[src/rtl/mul_share_arbiter.sv]
// rtl/mul_share_arbiter.sv - round-robin arbiter time-sharing one bmul Q8.8 multiplier
// Sequences the bmul reset / in_rdy / res_rdy handshake on behalf of NREQ requesters.
module mul_share_arbiter #(
  parameter int NREQ    = 4,
  parameter int TIMEOUT = 64
) (
  input  logic               clk,
  input  logic               rst,
  input  logic [NREQ-1:0]    req,
  input  logic [NREQ*16-1:0] a_in,
  input  logic [NREQ*16-1:0] b_in,
  output logic [NREQ-1:0]    gnt,
  output logic [NREQ-1:0]    done,
  output logic [NREQ-1:0]    err,
  output logic [31:0]        res,
  output logic               busy,
  output logic               m_rst,
  output logic [15:0]        m_a,
  output logic [15:0]        m_b,
  output logic               m_in_rdy,
  input  logic               m_res_rdy,
  input  logic [31:0]        m_res
);

  localparam int IW = (NREQ > 1) ? $clog2(NREQ) : 1;
  localparam int CW = $clog2(TIMEOUT + 1);

  typedef enum logic [2:0] {IDLE, GRANT, CLR, ISSUE, DONE, ABORT} state_t;

  state_t          state, next;
  logic [IW-1:0]   ptr, cur, win, cand, cur_inc;
  logic [CW-1:0]   cnt;
  logic [NREQ-1:0] cur_oh;
  logic            timed_out;
  int              j;

  // Scan downward from the farthest candidate so the nearest one at/after ptr wins.
  always_comb begin
    win  = ptr;
    cand = ptr;
    j    = 0;
    for (int k = NREQ - 1; k >= 0; k--) begin
      j = int'(ptr) + k;
      if (j >= NREQ) j = j - NREQ;
      cand = IW'(j);
      if (req[cand]) win = cand;
    end
  end

  assign cur_inc   = (cur == IW'(NREQ - 1)) ? '0 : cur + 1'b1;
  assign timed_out = (cnt == CW'(TIMEOUT - 1));
  assign cur_oh    = NREQ'(1) << cur;

  always_ff @(posedge clk or negedge rst) begin
    if (!rst) state <= IDLE;
    else      state <= next;
  end

  // Completion is tested before the watchdog so a late result still wins.
  always_comb begin
    next = state;
    case (state)
      IDLE:    if (|req) next = GRANT;
      GRANT:   next = CLR;
      CLR:     next = ISSUE;
      ISSUE: begin
        if (m_res_rdy)      next = DONE;
        else if (timed_out) next = ABORT;
      end
      DONE:    next = IDLE;
      ABORT:   next = IDLE;
      default: next = IDLE;
    endcase
  end

  always_ff @(posedge clk or negedge rst) begin
    if (!rst) begin
      ptr   <= '0;
      cur   <= '0;
      m_a   <= '0;
      m_b   <= '0;
      res   <= '0;
      cnt   <= '0;
      m_rst <= 1'b1;
    end else begin
      m_rst <= (next == GRANT) || (next == ABORT);
      case (state)
        IDLE: begin
          if (|req) begin
            cur <= win;
            m_a <= a_in[{win, 4'b0000} +: 16];
            m_b <= b_in[{win, 4'b0000} +: 16];
          end
        end
        CLR:   cnt <= '0;
        ISSUE: begin
          cnt <= cnt + 1'b1;
          if (m_res_rdy) res <= m_res;
        end
        DONE:  ptr <= cur_inc;
        ABORT: ptr <= cur_inc;
        default: ;
      endcase
    end
  end

  assign busy     = (state != IDLE);
  assign m_in_rdy = (state == ISSUE);
  assign gnt      = (state == GRANT) ? cur_oh : '0;
  assign done     = (state == DONE)  ? cur_oh : '0;
  assign err      = (state == ABORT) ? cur_oh : '0;

endmodule

[config.mk]
export PLATFORM = asap7
export DESIGN_NAME = mul_share_arbiter
export DESIGN_NICKNAME = d
export VERILOG_FILES = /design/src/rtl/mul_share_arbiter.sv
export SDC_FILE = /design/constraint.sdc
export NUM_CORES = 1
export LEC_CHECK = 0
export BUFFER_PORTS_ARGS = -buffer_cell BUFx3_ASAP7_75t_R
export CAP_MARGIN = 30
export CORE_UTILIZATION = 54
export CORNER = BC
export DETAILED_ROUTE_END_ITERATION = 10
export PLACE_DENSITY_LB_ADDON = 0.1
export SLEW_MARGIN = 10
export SYNTH_ARGS = -nofsm -noshare
export SYNTH_HDL_FRONTEND = slang
export SYNTH_SLANG_ARGS = --single-unit
export TNS_END_PERCENT = 100
[constraint.sdc]
# times in ps, capacitances in fF
create_clock -name clk -period 450 [get_ports clk]
set_input_delay 22.5 -clock clk [delete_from_list [all_inputs] [get_ports clk]]
set_output_delay 22.5 -clock clk [all_outputs]
set_load 1 [all_outputs]
[asap7_excerpts/config.mk]
# Some lines of asap7/config.mk
# A value set with ?= is a default, which the design's own settings replace.
export DONT_USE_CELLS          = *x1p*_ASAP7* *xp*_ASAP7*
export DONT_USE_CELLS          += SDF* ICG*
export IO_PLACER_H             ?= M4
export IO_PLACER_V             ?= M5
export PLACE_DENSITY ?= 0.60
export MIN_ROUTING_LAYER       ?= M2
export MIN_CLK_ROUTING_LAYER   ?= M4
export MAX_ROUTING_LAYER       ?= M7
[asap7_excerpts/tech.lef]
# Some lines of asap7/lef/asap7_tech_1x_201209.lef
LAYER M2
  TYPE ROUTING ;
  DIRECTION HORIZONTAL ;
  WIDTH 0.018 ;
  PITCH 0.045 0.036 ;
END M2
LAYER M3
  TYPE ROUTING ;
  DIRECTION VERTICAL ;
  PITCH 0.036 ;
  WIDTH 0.018 ;
END M3
LAYER M4
  TYPE ROUTING ;
  DIRECTION HORIZONTAL ;
  PITCH 0.048 ;
  WIDTH 0.024 ;
END M4
LAYER M5
  TYPE ROUTING ;
  DIRECTION VERTICAL ;
  PITCH 0.048 ;
  WIDTH 0.024 ;
END M5
LAYER M6
  TYPE ROUTING ;
  DIRECTION HORIZONTAL ;
  PITCH 0.064 ;
  WIDTH 0.032 ;
END M6
LAYER M7
  TYPE ROUTING ;
  DIRECTION VERTICAL ;
  PITCH 0.064 ;
  WIDTH 0.032 ;
  TYPE ROUTING ;
  DIRECTION VERTICAL ;
END M7
# Some lines of asap7/lef/asap7sc7p5t_28_R_1x_220121a.lef
SITE asap7sc7p5t
  CLASS CORE ;
  SIZE 0.054 BY 0.270 ;
END asap7sc7p5t
[asap7_excerpts/setRC.tcl]
# Some lines of asap7/setRC.tcl
# kohm/um and fF/um, for estimates until the routed wires are extracted.
set_layer_rc -layer M2 -resistance 4.62311E-02 -capacitance 1.84542E-01
set_layer_rc -layer M3 -resistance 3.63251E-02 -capacitance 1.53955E-01
set_layer_rc -layer M4 -resistance 2.03083E-02 -capacitance 1.89434E-01
set_layer_rc -layer M5 -resistance 1.93005E-02 -capacitance 1.71593E-01
set_layer_rc -layer M6 -resistance 1.18619E-02 -capacitance 1.76146E-01
set_layer_rc -layer M7 -resistance 1.25311E-02 -capacitance 1.47030E-01
set_wire_rc -signal -resistance 3.23151E-02 -capacitance 1.73323E-01
set_wire_rc -clock -resistance 5.13971E-02 -capacitance 1.44549E-01
[asap7_excerpts/cells.lib]
/* An excerpt, not the whole library; the values are those that the flow read. It holds, for a
   selection of cell families, the type with the most total area after synthesis of the first run.
   Some cells of the worst setup path after layout of the first run are included. Some of that
   path's arcs have their delay table, with only the index points near the path's slews and loads.
   Of an arc's conditions, only those that set its delay on the path are kept. Further tables are
   examples, with their first few index points only. Units and nominal conditions, the same in each
   file, are given once. Everything else is left out. */
/* asap7/lib/NLDM/asap7sc7p5t_AO_RVT_FF_nldm_211120.lib.gz */
library (asap7sc7p5t_AO_RVT_FF_nldm_211120) {
  delay_model : table_lookup;
  capacitive_load_unit (1,ff);
  leakage_power_unit : "1pW";
  time_unit : "1ps";
  voltage_unit : "1V";
  nom_temperature : 0;
  nom_voltage : 0.77;
  operating_conditions (PVT_0P77V_0C) {
    process : 1;
    temperature : 0;
    voltage : 0.77;
  }
  lu_table_template (delay_template_7x7_x1) {
    variable_1 : input_net_transition;
    variable_2 : total_output_net_capacitance;
  }
  cell (AO211x2_ASAP7_75t_R) {
    area : 0.23328;
    pin (Y) {
      direction : output;
      function : "(A1 * A2) + (B) + (C)";
      timing () {
        related_pin : "A2";
        timing_sense : positive_unate;
        timing_type : combinational;
        cell_rise (delay_template_7x7_x1) {
          index_1 ("40, 80, 160");
          index_2 ("1.44, 2.88, 5.76");
          values ( \
            "26.383, 29.1402, 33.7711", \
            "31.771, 34.6347, 39.2787", \
            "39.5557, 42.5225, 47.294" \
          );
        }
      }
    }
    pin (A1) {
      direction : input;
      capacitance : 0.99904;
    }
    pin (A2) {
      direction : input;
      capacitance : 0.946684;
    }
    pin (B) {
      direction : input;
      capacitance : 0.903784;
    }
    pin (C) {
      direction : input;
      capacitance : 0.944065;
    }
  }
  cell (AO21x1_ASAP7_75t_R) {
    area : 0.08748;
    leakage_power () {
      value : 82.0151;
    }
    pin (Y) {
      direction : output;
      function : "(A1 * A2) + (B)";
    }
    pin (A1) {
      direction : input;
      capacitance : 0.620008;
    }
    pin (A2) {
      direction : input;
      capacitance : 0.634173;
    }
    pin (B) {
      direction : input;
      capacitance : 0.634463;
    }
  }
}
/* asap7/lib/NLDM/asap7sc7p5t_INVBUF_RVT_FF_nldm_220122.lib.gz */
library (asap7sc7p5t_INVBUF_RVT_FF_nldm_211120) {
  lu_table_template (delay_template_7x7_x1) {
    variable_1 : input_net_transition;
    variable_2 : total_output_net_capacitance;
  }
  cell (BUFx6f_ASAP7_75t_R) {
    area : 0.1458;
    pin (Y) {
      direction : output;
      function : "A";
      timing () {
        related_pin : "A";
        timing_sense : positive_unate;
        timing_type : combinational;
        cell_rise (delay_template_7x7_x1) {
          index_1 ("80, 160");
          index_2 ("23.04, 46.08");
          values ( \
            "33.6601, 44.03", \
            "39.6278, 50.11" \
          );
        }
      }
    }
    pin (A) {
      direction : input;
      capacitance : 1.33316;
    }
  }
  cell (INVx1_ASAP7_75t_R) {
    area : 0.04374;
    leakage_power () {
      value : 32.6162;
    }
    pin (Y) {
      direction : output;
      function : "!A";
    }
    pin (A) {
      direction : input;
      capacitance : 0.683716;
    }
  }
}
/* asap7/lib/NLDM/asap7sc7p5t_OA_RVT_FF_nldm_211120.lib.gz */
library (asap7sc7p5t_OA_RVT_FF_nldm_211120) {
  lu_table_template (delay_template_7x7_x1) {
    variable_1 : input_net_transition;
    variable_2 : total_output_net_capacitance;
  }
  power_lut_template (power_template_7x7_x1) {
    variable_1 : input_transition_time;
    variable_2 : total_output_net_capacitance;
  }
  cell (OA211x2_ASAP7_75t_R) {
    area : 0.11664;
    leakage_power () {
      value : 109.87;
    }
    pin (Y) {
      direction : output;
      function : "(A1 * B * C) + (A2 * B * C)";
      timing () {
        related_pin : "B";
        timing_sense : positive_unate;
        timing_type : combinational;
        when : "(A1 * !A2 * C)";
        cell_rise (delay_template_7x7_x1) {
          index_1 ("5, 10");
          index_2 ("1.44, 2.88");
          values ( \
            "19.9853, 22.859", \
            "21.0047, 23.8775" \
          );
        }
      }
      internal_power () {
        related_pin : "C";
        when : "(!A1 * A2 * B)";
        rise_power (power_template_7x7_x1) {
          index_1 ("5, 10, 20");
          index_2 ("1.44, 2.88");
          values ( \
            "0.241871, 0.248194", \
            "0.239628, 0.245737", \
            "0.236844, 0.242005" \
          );
        }
      }
    }
    pin (A1) {
      direction : input;
      capacitance : 0.541166;
    }
    pin (A2) {
      direction : input;
      capacitance : 0.570419;
    }
    pin (B) {
      direction : input;
      capacitance : 0.437017;
    }
    pin (C) {
      direction : input;
      capacitance : 0.447261;
    }
  }
  cell (OAI21x1_ASAP7_75t_R) {
    area : 0.11664;
    pin (Y) {
      direction : output;
      function : "(!A1 * !A2) + (!B)";
      timing () {
        related_pin : "B";
        timing_sense : negative_unate;
        timing_type : combinational;
        when : "(!A1 * A2)";
        cell_rise (delay_template_7x7_x1) {
          index_1 ("80, 160, 320");
          index_2 ("5.76, 11.52");
          values ( \
            "29.6533, 41.9807", \
            "39.9201, 56.6237", \
            "53.7712, 76.0547" \
          );
        }
      }
    }
    pin (A1) {
      direction : input;
      capacitance : 1.23921;
    }
    pin (A2) {
      direction : input;
      capacitance : 1.07892;
    }
    pin (B) {
      direction : input;
      capacitance : 1.37889;
    }
  }
}
/* asap7/lib/NLDM/asap7sc7p5t_SIMPLE_RVT_FF_nldm_211120.lib.gz */
library (asap7sc7p5t_SIMPLE_RVT_FF_nldm_250407) {
  lu_table_template (delay_template_7x7) {
    variable_1 : input_net_transition;
    variable_2 : total_output_net_capacitance;
  }
  cell (AND2x2_ASAP7_75t_R) {
    area : 0.08748;
    cell_leakage_power : 91.3895;
    leakage_power () {
      value : 91.3895;
    }
    pin (Y) {
      direction : output;
      function : "(A * B)";
    }
    pin (A) {
      direction : input;
      capacitance : 0.565527;
    }
    pin (B) {
      direction : input;
      capacitance : 0.577011;
    }
  }
  cell (NOR3x1_ASAP7_75t_R) {
    area : 0.16038;
    pin (Y) {
      direction : output;
      function : "(!A * !B * !C)";
      timing () {
        related_pin : "A";
        timing_sense : negative_unate;
        timing_type : combinational;
        cell_fall (delay_template_7x7) {
          index_1 ("20, 40, 80, 160");
          index_2 ("0.72, 1.44, 2.88");
          values ( \
            "9.96783, 12.4951, 16.6124", \
            "12.5634, 15.8204, 21.1635", \
            "16.1523, 20.3551, 27.2455", \
            "21.3003, 26.7882, 35.8164" \
          );
        }
      }
    }
    pin (A) {
      direction : input;
      capacitance : 1.43523;
    }
    pin (B) {
      direction : input;
      capacitance : 1.39649;
    }
    pin (C) {
      direction : input;
      capacitance : 1.3572;
    }
  }
  cell (OR3x2_ASAP7_75t_R) {
    area : 0.10206;
    pin (Y) {
      direction : output;
      function : "(A) + (B) + (C)";
      timing () {
        related_pin : "C";
        timing_sense : positive_unate;
        timing_type : combinational;
        cell_fall (delay_template_7x7) {
          index_1 ("10, 20");
          index_2 ("23.04, 46.08");
          values ( \
            "55.0685, 82.1443", \
            "56.7753, 83.8553" \
          );
        }
      }
    }
    pin (A) {
      direction : input;
      capacitance : 0.654571;
    }
    pin (B) {
      direction : input;
      capacitance : 0.613134;
    }
    pin (C) {
      direction : input;
      capacitance : 0.643408;
    }
  }
}
/* asap7/lib/NLDM/asap7sc7p5t_SEQ_RVT_FF_nldm_220123.lib */
library (asap7sc7p5t_SEQ_RVT_FF_nldm_220123) {
  lu_table_template (delay_template_7x7) {
    variable_1 : input_net_transition;
    variable_2 : total_output_net_capacitance;
  }
  power_lut_template (passive_power_template_7x1) {
    variable_1 : input_transition_time;
  }
  cell (DFFASRHQNx1_ASAP7_75t_R) {
    area : 0.37908;
    leakage_power () {
      value : 190.671;
    }
    pin (QN) {
      direction : output;
      function : "IQN";
      timing () {
        related_pin : "CLK";
        timing_sense : non_unate;
        timing_type : rising_edge;
        cell_rise (delay_template_7x7) {
          index_1 ("10, 20");
          index_2 ("2.88, 5.76, 11.52");
          values ( \
            "47.8334, 57.5094, 74.0094", \
            "50.5411, 60.2201, 76.7139" \
          );
        }
      }
    }
    pin (CLK) {
      direction : input;
      capacitance : 0.503152;
      internal_power () {
        when : "(!D * !RESETN * !SETN * !QN)";
        rise_power (passive_power_template_7x1) {
          index_1 ("5, 10, 20");
          values ( \
            "0.3345, 0.32966, 0.324972" \
          );
        }
      }
    }
    pin (D) {
      direction : input;
      capacitance : 0.623429;
    }
    pin (RESETN) {
      direction : input;
      capacitance : 0.802909;
    }
    pin (SETN) {
      direction : input;
      capacitance : 1.16446;
    }
    ff (IQN,IQNN) {
      clear : "!SETN";
      clocked_on : "CLK";
      next_state : "!D";
      preset : "!RESETN";
    }
  }
}
The excerpt's cells in the synthesized netlist of the first run

Instances and area:

| library cell     | count | area (sq um) |
|---|---|---|
| DFFASRHQNx1      | 79    | 29.947 |
| OA211x2          | 67    | 7.815 |
| AO21x1           | 89    | 7.786 |
| AO211x2          | 18    | 4.199 |
| INVx1            | 79    | 3.455 |
| AND2x2           | 38    | 3.324 |
| BUFx6f           | 6     | 0.875 |
| OAI21x1          | 7     | 0.816 |
| NOR3x1           | 1     | 0.160 |
| OR3x2            | 1     | 0.102 |
| other types (22) | 165   | 16.446 |
| total            | 550   | 74.927 |

Slew, load and delay along the final worst setup path of the first run

Extracted parasitics: loads include the wires, and delays are computed at the effective capacitance, not at the whole load.

Path type: reg2reg
Clock arrival at the launching flip-flop: 47.9 ps

Arc by arc:

| library cell | timing arc | edges        | wire delay to the input (ps) | input transition (ps) | fanout | load capacitance (fF) | cell delay (ps) | arrival at the output (ps) |
|---|---|---|---|---|---|---|---|---|
| DFFASRHQNx1  | CLK -> QN  | rise -> rise | 0.0                          | 19.8                  | 5      | 7.21                  | 64.1            | 112.0 |
| NOR3x1       | A -> Y     | rise -> fall | 0.5                          | 53.6                  | 1      | 0.75                  | 13.9            | 126.4 |
| OR3x2        | C -> Y     | fall -> fall | 0.1                          | 15.0                  | 65     | 40.10                 | 66.6            | 193.0 |
| OAI21x1      | B -> Y     | fall -> rise | 16.8                         | 127.8                 | 14     | 10.29                 | 46.5            | 256.4 |
| BUFx6f       | A -> Y     | rise -> rise | 2.3                          | 82.1                  | 52     | 43.41                 | 32.8            | 291.4 |
| AO211x2      | A2 -> Y    | rise -> rise | 25.5                         | 91.7                  | 1      | 0.59                  | 31.2            | 348.1 |
| OA211x2      | B -> Y     | rise -> rise | 0.0                          | 8.3                   | 1      | 0.82                  | 19.4            | 367.6 |

Arrival: 367.6 ps
Required time: 484.9 ps
Slack: 117.2 ps

==> out/results.tsv, run 1 <==
stage	metric	value	unit
power	p_leak	53.45	nW
setup_path	crit_fanout	65	
setup_path	startpoint_type	flop	
clock_tree	cts_repair_resize_count	0	
synthesis	synth_warnings	1	
detailed_routing	first_iter_violations	142	
clock_tree	max-clock-path-buffers	2	
floorplanning	initial_core_util	0.5507	
synthesis	synthDistinctLibCells	32	
detailed_routing	post-route-drc-count	0	
placed_design	dpl.hpwl	1467	um
setup_path	slowest_stage	OR3x2_ASAP7_75t_R	
synthesis	total_of_flip_flops_plus_latches_after_synthesis	79	
run_status	outcome	finished, final reports clean	
synthesis	synth_area_per_cell	0.1362	sq um
layout	layout-area-overhead-vs-synth	38.74	%
synthesis	post_syn_instances	550	
setup_path	cp_data_arrival_time	368	ps
sta	setup_viol	0	
layout	nNetsFinal	1057	
clock_tree	clk_transition_reported_paths	20	ps
worst_hold_path	worst_hold_path_type	input port to flop	
clock_tree	clk_latency	48	ps
floorplanning	rows	43	
setup_path	worstSetupPathType	flop to flop	
flow_run	drv.max_cap_violation_count	0	
detailed_routing	final_routed_wire_length_divided_by_cell_count	2.074	um
floorplanning	io-pin-count	246	
clock_tree	cts-htree-levels	3	
setup_path	critical_path.max_stage_delay	67	ps
power	power.density	16230	mW/mm^2
detailed_routing	routed_wirelength	2035	um
sta	count_of_endpoints_failing_hold_in_the_final_timing_report	0	
synthesis	seq_area_frac_synth	0.3997	
detailed_routing	route.antenna.remaining_nets	0	
clock_tree	clockRootBuffer	BUFx4_ASAP7_75t_R	
synthesis	syn-cell-area	74.93	sq um
layout	num_antenna_cells	0	
global_routing	vias_in_the_first_global_route	6658	
placed_design	io_buffer_count	245	
setup_path	required	485	ps
sta	worst_pin_slew	177.5	ps
clock_tree	tritoncts	built	
placed_design	dpl_cell_area	98.34	sq um
synthesis	postSynth.asyncResetShare	1.000	
clock_tree	cts_buffers	9	
floorplanning	design.die.area	189.9	sq um
clock_tree	cts_hold_buffers	53	
layout	fillers	664	
detailed_routing	detail_route.first_pass.iterations	4	
layout	sequential_cell_area	29.95	sq um
detailed_routing	average_via_count_per_standard_cell	7.062	
detailed_routing	dr_total_vias	6928	
sta	maxSlewViolCount	0	
global_routing	globalRoute.totalOverflow	0	
global_routing	grtUsageTotal	0.1306	
setup_path	worstPathCellList	NOR3x1 -> OR3x2 -> OAI21x1 -> BUFx6f -> AO211x2 -> OA211x2	
synthesis	synth_top_flop_cell	DFFASRHQNx1_ASAP7_75t_R	
sta	hold_slack	2.173	ps
clock_tree	post-cts-setup-buffer-count	0	
sta	slew_headroom	0.4454	
setup_path	critical-path-top-delay-family	compound AO/OA/AOI/OAI gates	
global_routing	grt_max_degree	66	
clock_tree	clkSinkCount	79	
sta	setup_total_negative_slack	0	ps
floorplanning	fp.coreArea	136.0	sq um
power	irDropWorstVdd	7087	uV
setup_path	timing.critical_path.buf_inv	1	
layout	multi_input_comb_area	36.93	sq um
placed_design	globalplace.congestion	0.5768	
sta	fin_worst_skew	2.824	ps
global_routing	global_route_wire_length_before_repair	3242	um
floorplanning	die_h	13.78	um
sta	fmax	3005	MHz
sta	setup_repair_after_global_routing_missed_its_margin	false	
sta	finalCritPeriodShare	0.7395	
setup_path	critPathCaptureType	flop	
sta	post-route-min-period	332.8	ps
layout	final_area	104.0	sq um
floorplanning	die_width	13.78	um
layout	layout-drive-gt1-share	0.5140	
-- registers in the layout, indices dropped and copies added, names as in the netlist --
| signal | count |
|---|---|
| m_b | 16 |
| m_a | 16 |
| state | 3 |
| cur | 2 |
| m_rst | 1 |
| ptr | 2 |
| cnt | 7 |
| res | 32 |
-- kinds of logic after synthesis --
logic type,synth area share
AOI/OAI and AO/OA,0.3596
other,0.0005838
DFF,0.3997
and+or+nand+nor,0.1333
buffers and inverters,0.1068
-- routing by layer --
layer	wire length, um	share of wire	track usage
M2	592	0.29	0.2502
M7	0	0	0
M6	0	0	0
M5	126	0.062	0.05426
M3	993	0.49	0.2607
M4	322	0.16	0.07871
-- final timing paths --
| path | cells after the start | slack, ps | start | to |
|---|---|---|---|---|
| worst max-delay path | 6 | 117 | ptr[0] | m_b[8] |
| worst min-delay path | 3 | 2 | b_in[32] | m_b[0] |
| worst max register to register | 6 | 117 | ptr[0] | m_b[8] |
| worst min register to register | 1 | 44 | cnt[6] | cnt[6] |
| max in group asynchronous | 5 | 390 | rst | cnt[2] |
| min in group asynchronous | 4 | 3 | rst | m_rst |
-- power by group --
group,total (mW),switching (mW),internal [mW],leakage [nW]
logic,1.01,0.461,0.545,43.1
clock network,0.174,0.103,0.0713,1.30
registers,0.507,0.0699,0.437,9.09
total,1.69,0.634,1.05,53.4
-- Yosys cell counts (2+ instances only) --
master,instances,share of area
AO211x2_ASAP7_75t_R,18,0.056
OR2x2_ASAP7_75t_R,3,0.0035
NAND2x1_ASAP7_75t_R,8,0.0093
AO22x1_ASAP7_75t_R,16,0.028
AND2x2_ASAP7_75t_R,38,0.044
AO221x1_ASAP7_75t_R,15,0.029
OR3x1_ASAP7_75t_R,6,0.0070
BUFx4f_ASAP7_75t_R,4,0.0062
AND4x1_ASAP7_75t_R,4,0.0054
NOR2x1_ASAP7_75t_R,6,0.0070
AND3x1_ASAP7_75t_R,36,0.042
OAI21x1_ASAP7_75t_R,7,0.011
OA211x2_ASAP7_75t_R,67,0.10
AOI21x1_ASAP7_75t_R,3,0.0047
AO21x1_ASAP7_75t_R,89,0.10
DFFASRHQNx1_ASAP7_75t_R,79,0.40
OR4x1_ASAP7_75t_R,3,0.0041
INVx1_ASAP7_75t_R,79,0.046
BUFx6f_ASAP7_75t_R,6,0.012
BUFx3_ASAP7_75t_R,11,0.013
NAND2x2_ASAP7_75t_R,2,0.0039
BUFx2_ASAP7_75t_R,30,0.029
OA21x2_ASAP7_75t_R,11,0.015
-- per-stage QoR --
step / instances / total power, mW / utilization / worst slack, ps
finish: 981 / 1.688 / 0.7641 / 117.2
global route: 981 / 1.743 / 0.7641 / 119.1
CTS: 980 / 1.681 / 0.7636 / 136.1
detailed placement: 911 / 1.501 / 0.7229 / 140.4
global placement: 910 / 1.488 / 0.7205 / 146.2
floorplan: 628 / 1.262 / - / 248.7
-- worst min-delay path, delay by kind of cell --
kind | cells | cell delay (ps)
compound gates | 2 | 32
buf+inv | 1 | 10
-- placed cells by master, fill, tap and decap left out, drive strengths merged, types with 3 or more instances in the layout --
master,instances
AO21,89
OR2,3
AND4,4
INV,86
AND3,36
AOI21,3
DFFASRHQN,79
OR4,3
AND2,38
OA21,11
AO221,15
BUF,312
OAI21,7
AO22,16
OR3,7
TIEHI,79
OA211,67
NOR2,6
NAND2,10
AO211,18
-- cell type report --
cell class                      count  area share
Sequential cell                    79      0.2881
Timing Repair Buffer              302      0.2494
Multi-Input combinational cell    339      0.3553
Tap cell                           86     0.02412
Inverter                           80     0.03380
Tie cell                           79     0.03324
Clock inverter                      6    0.005049
Clock buffer                       10     0.01108
(Power assumes the default switching activity.)
==> inputs of run 2 (changes only) <==
- CORE_UTILIZATION: 54 -> 45
- clock period: 450 -> 280 ps (I/O delays scaled with it)
==> run 2 against run 1 <==
  * Total power increased by 70%
  * Register-to-register slack got worse by 88 ps
  * Clock skew increased by 0.47 ps
  * Sequential share of layout area decreased by 1.8 points
  * Largest cell class unchanged
  * Largest power group unchanged
  * Highest routed layer unchanged
==> out/results.tsv, run 2 (synthesis gave the netlist of run 1 again) <==
stage	metric	value	unit
setup_path	critical_path.max_stage_delay	45	ps
global_routing	m4_demand_to_capacity_share_in_global_routing	0.04530	
setup_path	slowest_stage	DFFASRHQNx1_ASAP7_75t_R	
setup_path	required	266	ps
placed_design	placement.setup.worst_slack	48.47	ps
layout	layout-area-overhead-vs-synth	47.93	%
setup_path	worstSetupPathType	flop to primary output	
flow_run	drv.max_cap_violation_count	0	
worst_hold_path	worst_hold_path_type	input port to flop	
layout	nNetsFinal	1149	
setup_path	cp_data_arrival_time	237	ps
detailed_routing	route.antenna.remaining_nets	0	
clock_tree	clockRootBuffer	BUFx4_ASAP7_75t_R	
layout	largest-register	res	
setup_path	startpoint_type	flop	
detailed_routing	first_iter_violations	168	
floorplanning	io-pin-count	246	
setup_path	critical-path-top-delay-family	buffers and inverters	
layout	num_antenna_cells	0	
floorplanning	initial_core_util	0.4594	
power	irDropWorstVdd	8294	uV
clock_tree	clk_transition_reported_paths	18	ps
detailed_routing	final_routed_wire_length_divided_by_cell_count	2.003	um
global_routing	grtUsageTotal	0.1173	
sta	hold_slack	4.588	ps
sta	fmax	3983	MHz
detailed_routing	routed_wirelength	2165	um
layout	final_area	110.8	sq um
global_routing	globalRoute.totalOverflow	0	
setup_path	crit_fanout	34	
sta	slew_headroom	0.6430	
clock_tree	clkSinkCount	79	
sta	setup_repair_after_global_routing_missed_its_margin	false	
global_routing	globalRoutem2Util	0.2312	
layout	layout-drive-gt1-share	0.5593	
setup_path	worstPathCellList	BUFx3 -> INVx1 -> OR3x1 -> INVx2 -> BUFx3 -> BUFx3	
sta	maxSlewViolCount	0	
setup_path	setup.reg_to_reg.worst_slack	29	ps
sta	worst_pin_slew	114.2	ps
clock_tree	cts_buffers	9	
placed_design	dpl.hpwl	1575	um
power	p_leak	57.85	nW
setup_path	path_common_cell	BUFx3_ASAP7_75t_R	
setup_path	timing.critical_path.buf_inv	5	
floorplanning	die_h	14.90	um
power	power.density	25940	mW/mm^2
clock_tree	tritoncts	built	
global_routing	vias_in_the_first_global_route	7096	
layout	most_common_library_cell_in_the_layout_ignoring_fill_and_taps	BUFx3_ASAP7_75t_R	
clock_tree	cts-htree-levels	3	
global_routing	grt_use_m3	0.2437	
power	fin_total_pwr	2.875	mW
sta	count_of_endpoints_failing_hold_in_the_final_timing_report	0	
placed_design	dpl_cell_area	99.39	sq um
clock_tree	cts_repair_resize_count	0	
placed_design	io_buffer_count	245	
setup_path	critPathCaptureType	primary output	
detailed_routing	detail_route.first_pass.iterations	4	
global_routing	highest_utilization_routing_layer_at_the_global_route_stage	M3	
floorplanning	fp.coreArea	163.1	sq um
global_routing	global_route_wire_length_before_repair	3394	um
layout	reg_top3	res: 32 flops, m_a: 16 flops, m_b: 16 flops	
detailed_routing	post-route-drc-count	0	
floorplanning	rows	47	
run_status	outcome	finished, final reports clean	
layout	flip_flop_count_of_the_largest_register_after_layout	32	
clock_tree	clk_latency	48	ps
global_routing	grt_max_degree	51	
sta	post-route-min-period	251.0	ps
detailed_routing	average_via_count_per_standard_cell	6.711	
sta	timing.final.ws_setup	28.96	ps
layout	highest_count_cells_in_the_layout_ignoring_fill_and_taps	BUFx3_ASAP7_75t_R (259), BUFx2_ASAP7_75t_R (134), AO21x1_ASAP7_75t_R (89)	
sta	finalCritPeriodShare	0.8966	
floorplanning	design.die.area	222.1	sq um
floorplanning	die_width	14.90	um
sta	setup_total_negative_slack	0	ps
detailed_routing	dr_total_vias	7255	
clock_tree	max-clock-path-buffers	2	
sta	setup_viol	0	
placed_design	globalplace.congestion	0.6116	
sta	fin_worst_skew	3.297	ps
clock_tree	post-cts-setup-buffer-count	0	
-- run 2: power by group --
| group | switching, mW | total, mW | internal, mW |
|---|---|---|---|
| sequential | 0.0942 | 0.798 | 0.703 |
| clock | 0.165 | 0.279 | 0.114 |
| combinational | 0.800 | 1.80 | 0.998 |
-- run 2: stage by stage --
stage | util | instances
after floorplan | - | 628
after global placement | 0.6094 | 931
after CTS | 0.6774 | 1076
final | 0.6796 | 1081
after global routing | 0.6796 | 1081
after detailed placement | 0.6094 | 931
-- run 2: worst min-delay path, cell delays in order --
cell and delay [ps]:
BUFx2_ASAP7_75t_R 11, BUFx3_ASAP7_75t_R 12, BUFx2_ASAP7_75t_R 12, OA21x2_ASAP7_75t_R 16
-- run 2: path summary, 6_finish.rpt --
path	from	endpoint	depth (start not counted)
max in group asynchronous	rst	m_a[2]	5
worst min-delay path	m_res[7]	res[7]	4
worst max register to register	ptr[0]	m_b[6]	7
worst min register to register	cnt[6]	cnt[6]	1
min in group asynchronous	rst	res[3]	4
worst max-delay path	state[2]	m_in_rdy	6
-- run 2: cell type report --
type	count	area (sq um)
Timing Repair Buffer	394	32.57
Inverter	80	3.514
Clock inverter	6	0.5249
Sequential cell	79	29.95
Clock buffer	10	1.152
Multi-Input combinational cell	339	36.93
Fill cell	871	52.25
Tap cell	94	2.741
Tie cell	79	3.455
-- run 2: what timing repair did --
| action | 4_1_cts | 5_1_grt |
|---|---|---|
| setup endpoints to repair | 0 | 0 |
| hold buffers | 129 | 5 |
| endpoints found under the hold margin | 115 | 5 |
-- run 2: routing by layer --
layer	part of all wire	up-vias	routed length [um]
M3	0.50	541	1083
M1	-	2734	-
M2	0.33	3840	704
M6	0	0	0
M7	0	-	0
M4	0.11	140	240
M5	0.063	0	136
==> inputs of run 3 (changes only) <==
- BUFFER_PORTS_ARGS: -buffer_cell BUFx3_ASAP7_75t_R -> unset
- DONT_BUFFER_PORTS: unset -> 1
- TNS_END_PERCENT: 100 -> 20
==> run 3 against run 2 <==
  * Wire length down 5.4%
  * Final cell count down 13%
  * Die area unchanged
  * Register-to-register slack worse by 20 ps
  * Critical path depth up 2
  * Critical endpoint is now m_b[8]
==> out/results.tsv, run 3 (synthesis gave the netlist of run 1 again) <==
stage	metric	value	unit
run_status	outcome	finished, final reports clean	
power	irDropWorstVdd	6207	uV
global_routing	grt_max_degree	79	
power	power.sequential.fraction	0.287	
clock_tree	tritoncts	built	
power	power_report.internal_total	1.709	mW
sta	fmax	3696	MHz
placed_design	dpl.hpwl	1379	um
setup_path	cp_data_arrival_time	307	ps
power	proportion_of_power_drawn_by_combinational_gates	0.612	
detailed_routing	routed-wl-m4	297	um
detailed_routing	dr_total_vias	6686	
clock_tree	cts-htree-levels	3	
detailed_routing	route.antenna.remaining_nets	0	
layout	flip_flop_count_of_the_largest_register_after_layout	32	
detailed_routing	routed_wirelength	2048	um
detailed_routing	average_via_count_per_standard_cell	7.143	
sta	setup_total_negative_slack	0	ps
layout	highest_count_cells_in_the_layout_ignoring_fill_and_taps	BUFx2_ASAP7_75t_R (232), AO21x1_ASAP7_75t_R (89), INVx1_ASAP7_75t_R (79), DFFASRHQNx1_ASAP7_75t_R (79), TIEHIx1_ASAP7_75t_R (79)	
setup_path	critical_path.max_stage_delay	64	ps
sta	setup_viol	0	
global_routing	globalRoute.totalOverflow	0	
setup_path	required	316	ps
sta	finalCritPeriodShare	0.9663	
layout	sequential_cell_area	29.95	sq um
worst_hold_path	worst_hold_path_type	input port to asynchronous set/reset pin	
power	netSwitchingPower	1.064	mW
layout	final_area	97.31	sq um
sta	fin_worst_skew	3.147	ps
layout	layout-area-overhead-vs-synth	29.87	%
layout	reg_top3	res: 32 flops, m_a: 16 flops, m_b: 16 flops	
setup_path	worstPathCellList	NAND2x2 -> OA211x2 -> BUFx3 -> OA211x2 -> AO21x1 -> BUFx2 -> OA211x2 -> BUFx2	
floorplanning	fp.coreArea	163.1	sq um
clock_tree	max-clock-path-buffers	2	
clock_tree	clk_transition_reported_paths	21	ps
sta	setup_repair_after_global_routing_missed_its_margin	false	
setup_path	critPathCaptureType	flop	
placed_design	globalplace.congestion	0.5961	
placed_design	io_buffer_count	0	
power	clockPowerShare	0.101	
layout	postLayoutCoreUtil	0.5966	
sta	count_of_endpoints_failing_hold_in_the_final_timing_report	0	
detailed_routing	highest_layer	M5	
detailed_routing	detailroute.wirelength.m3	965	um
power	power.density	28510	mW/mm^2
floorplanning	design.die.area	222.1	sq um
sta	worst_pin_slew	119.3	ps
layout	multi_input_comb_area	36.93	sq um
layout	nNetsFinal	1004	
detailed_routing	post-route-drc-count	0	
floorplanning	die_h	14.90	um
global_routing	grtUsageTotal	0.1059	
setup_path	startpoint_type	flop	
placed_design	dpl_cell_area	77.96	sq um
detailed_routing	first_iter_violations	152	
sta	slew_headroom	0.6271	
clock_tree	clkSinkCount	79	
detailed_routing	routedLengthm2	628	um
flow_run	drv.max_cap_violation_count	0	
layout	most_common_library_cell_in_the_layout_ignoring_fill_and_taps	BUFx2_ASAP7_75t_R	
clock_tree	clk_latency	49	ps
setup_path	worstSetupPathType	flop to flop	
power	sw_frac_of_total	0.3838	
global_routing	global_route_wire_length_before_repair	3021	um
detailed_routing	detail_route.first_pass.iterations	4	
setup_path	slowest_stage	DFFASRHQNx1_ASAP7_75t_R	
floorplanning	io-pin-count	246	
clock_tree	cts_buffers	9	
sta	post-route-min-period	270.6	ps
global_routing	vias_in_the_first_global_route	5764	
setup_path	crit_fanout	41	
layout	layout-drive-gt1-share	0.4834	
layout	largest-register	res	
setup_path	path_common_cell	OA211x2_ASAP7_75t_R	
layout	fillers	854	
setup_path	setup.reg_to_reg.worst_slack	9	ps
layout	num_antenna_cells	0	
floorplanning	initial_core_util	0.4594	
floorplanning	die_width	14.90	um
clock_tree	clockRootBuffer	BUFx4_ASAP7_75t_R	
sta	maxSlewViolCount	0	
detailed_routing	final_routed_wire_length_divided_by_cell_count	2.188	um
power	p_leak	46.30	nW
floorplanning	rows	47	
-- run 3: worst max-delay path, delay by kind of cell, from the launching register on --
kind	cells	cell delay, ps
AOI/OAI and AO/OA	4	96
DFF	1	64
buffers and inverters	3	62
and+or+nand+nor	1	19
-- run 3: final timing paths --
| kind | startpoint | to | depth (start not counted) |
|---|---|---|---|
| worst max register to register | ptr[0] | m_b[8] | 8 |
| worst max-delay path | ptr[0] | m_b[8] | 8 |
| worst min register to register | cnt[6] | cnt[6] | 1 |
| min in group clk | b_in[32] | m_b[0] | 4 |
| max in group asynchronous | rst | m_b[10] | 5 |
| worst min-delay path | rst | m_rst | 5 |
-- run 3: power groups by stage --
stage	Clock (mW)	Sequential, mW	Combinational [mW]
3_3_place_gp	0	0.808	1.28
3_5_place_dp	0	0.810	1.29
2_1_floorplan	0	0.787	1.24
4_1_cts	0.284	0.797	1.55
5_1_grt	0.299	0.808	1.77
6_report	0.280	0.797	1.70
-- run 3: per-layer routing --
layer,vias to the layer above,GRT usage
M7,-,0
M6,0,0
M5,0,0.05302
M4,171,0.06593
M3,576,0.2056
M2,3495,0.1983
M1,2444,-
-- run 3: layout make-up --
cell class | count | share of cell area
Inverter | 80 | 0.03611
Tie cell | 79 | 0.03551
Clock buffer | 9 | 0.009440
Timing Repair Buffer | 249 | 0.1915
Tap cell | 94 | 0.02817
Clock inverter | 7 | 0.01199
Sequential cell | 79 | 0.3078
Multi-Input combinational cell | 339 | 0.3795
-- run 3: what timing repair did --
item | in CTS | in global routing
hold buffers | 142 | 92
hold endpoints to repair | 147 | 35
setup buffers | 0 | 0
-- run 3: metrics by stage --
stage               total power, mW  hold slack [ps]  worst slack (ps)  instances
floorplan                     2.029           -11.79             78.66        628
global placement              2.092          0.08726             44.64        686
detailed placement            2.105           0.6227             40.95        686
CTS                           2.629           -20.89             21.75        844
global route                  2.876            3.426             3.316        936
finish                        2.774            5.279             9.439        936
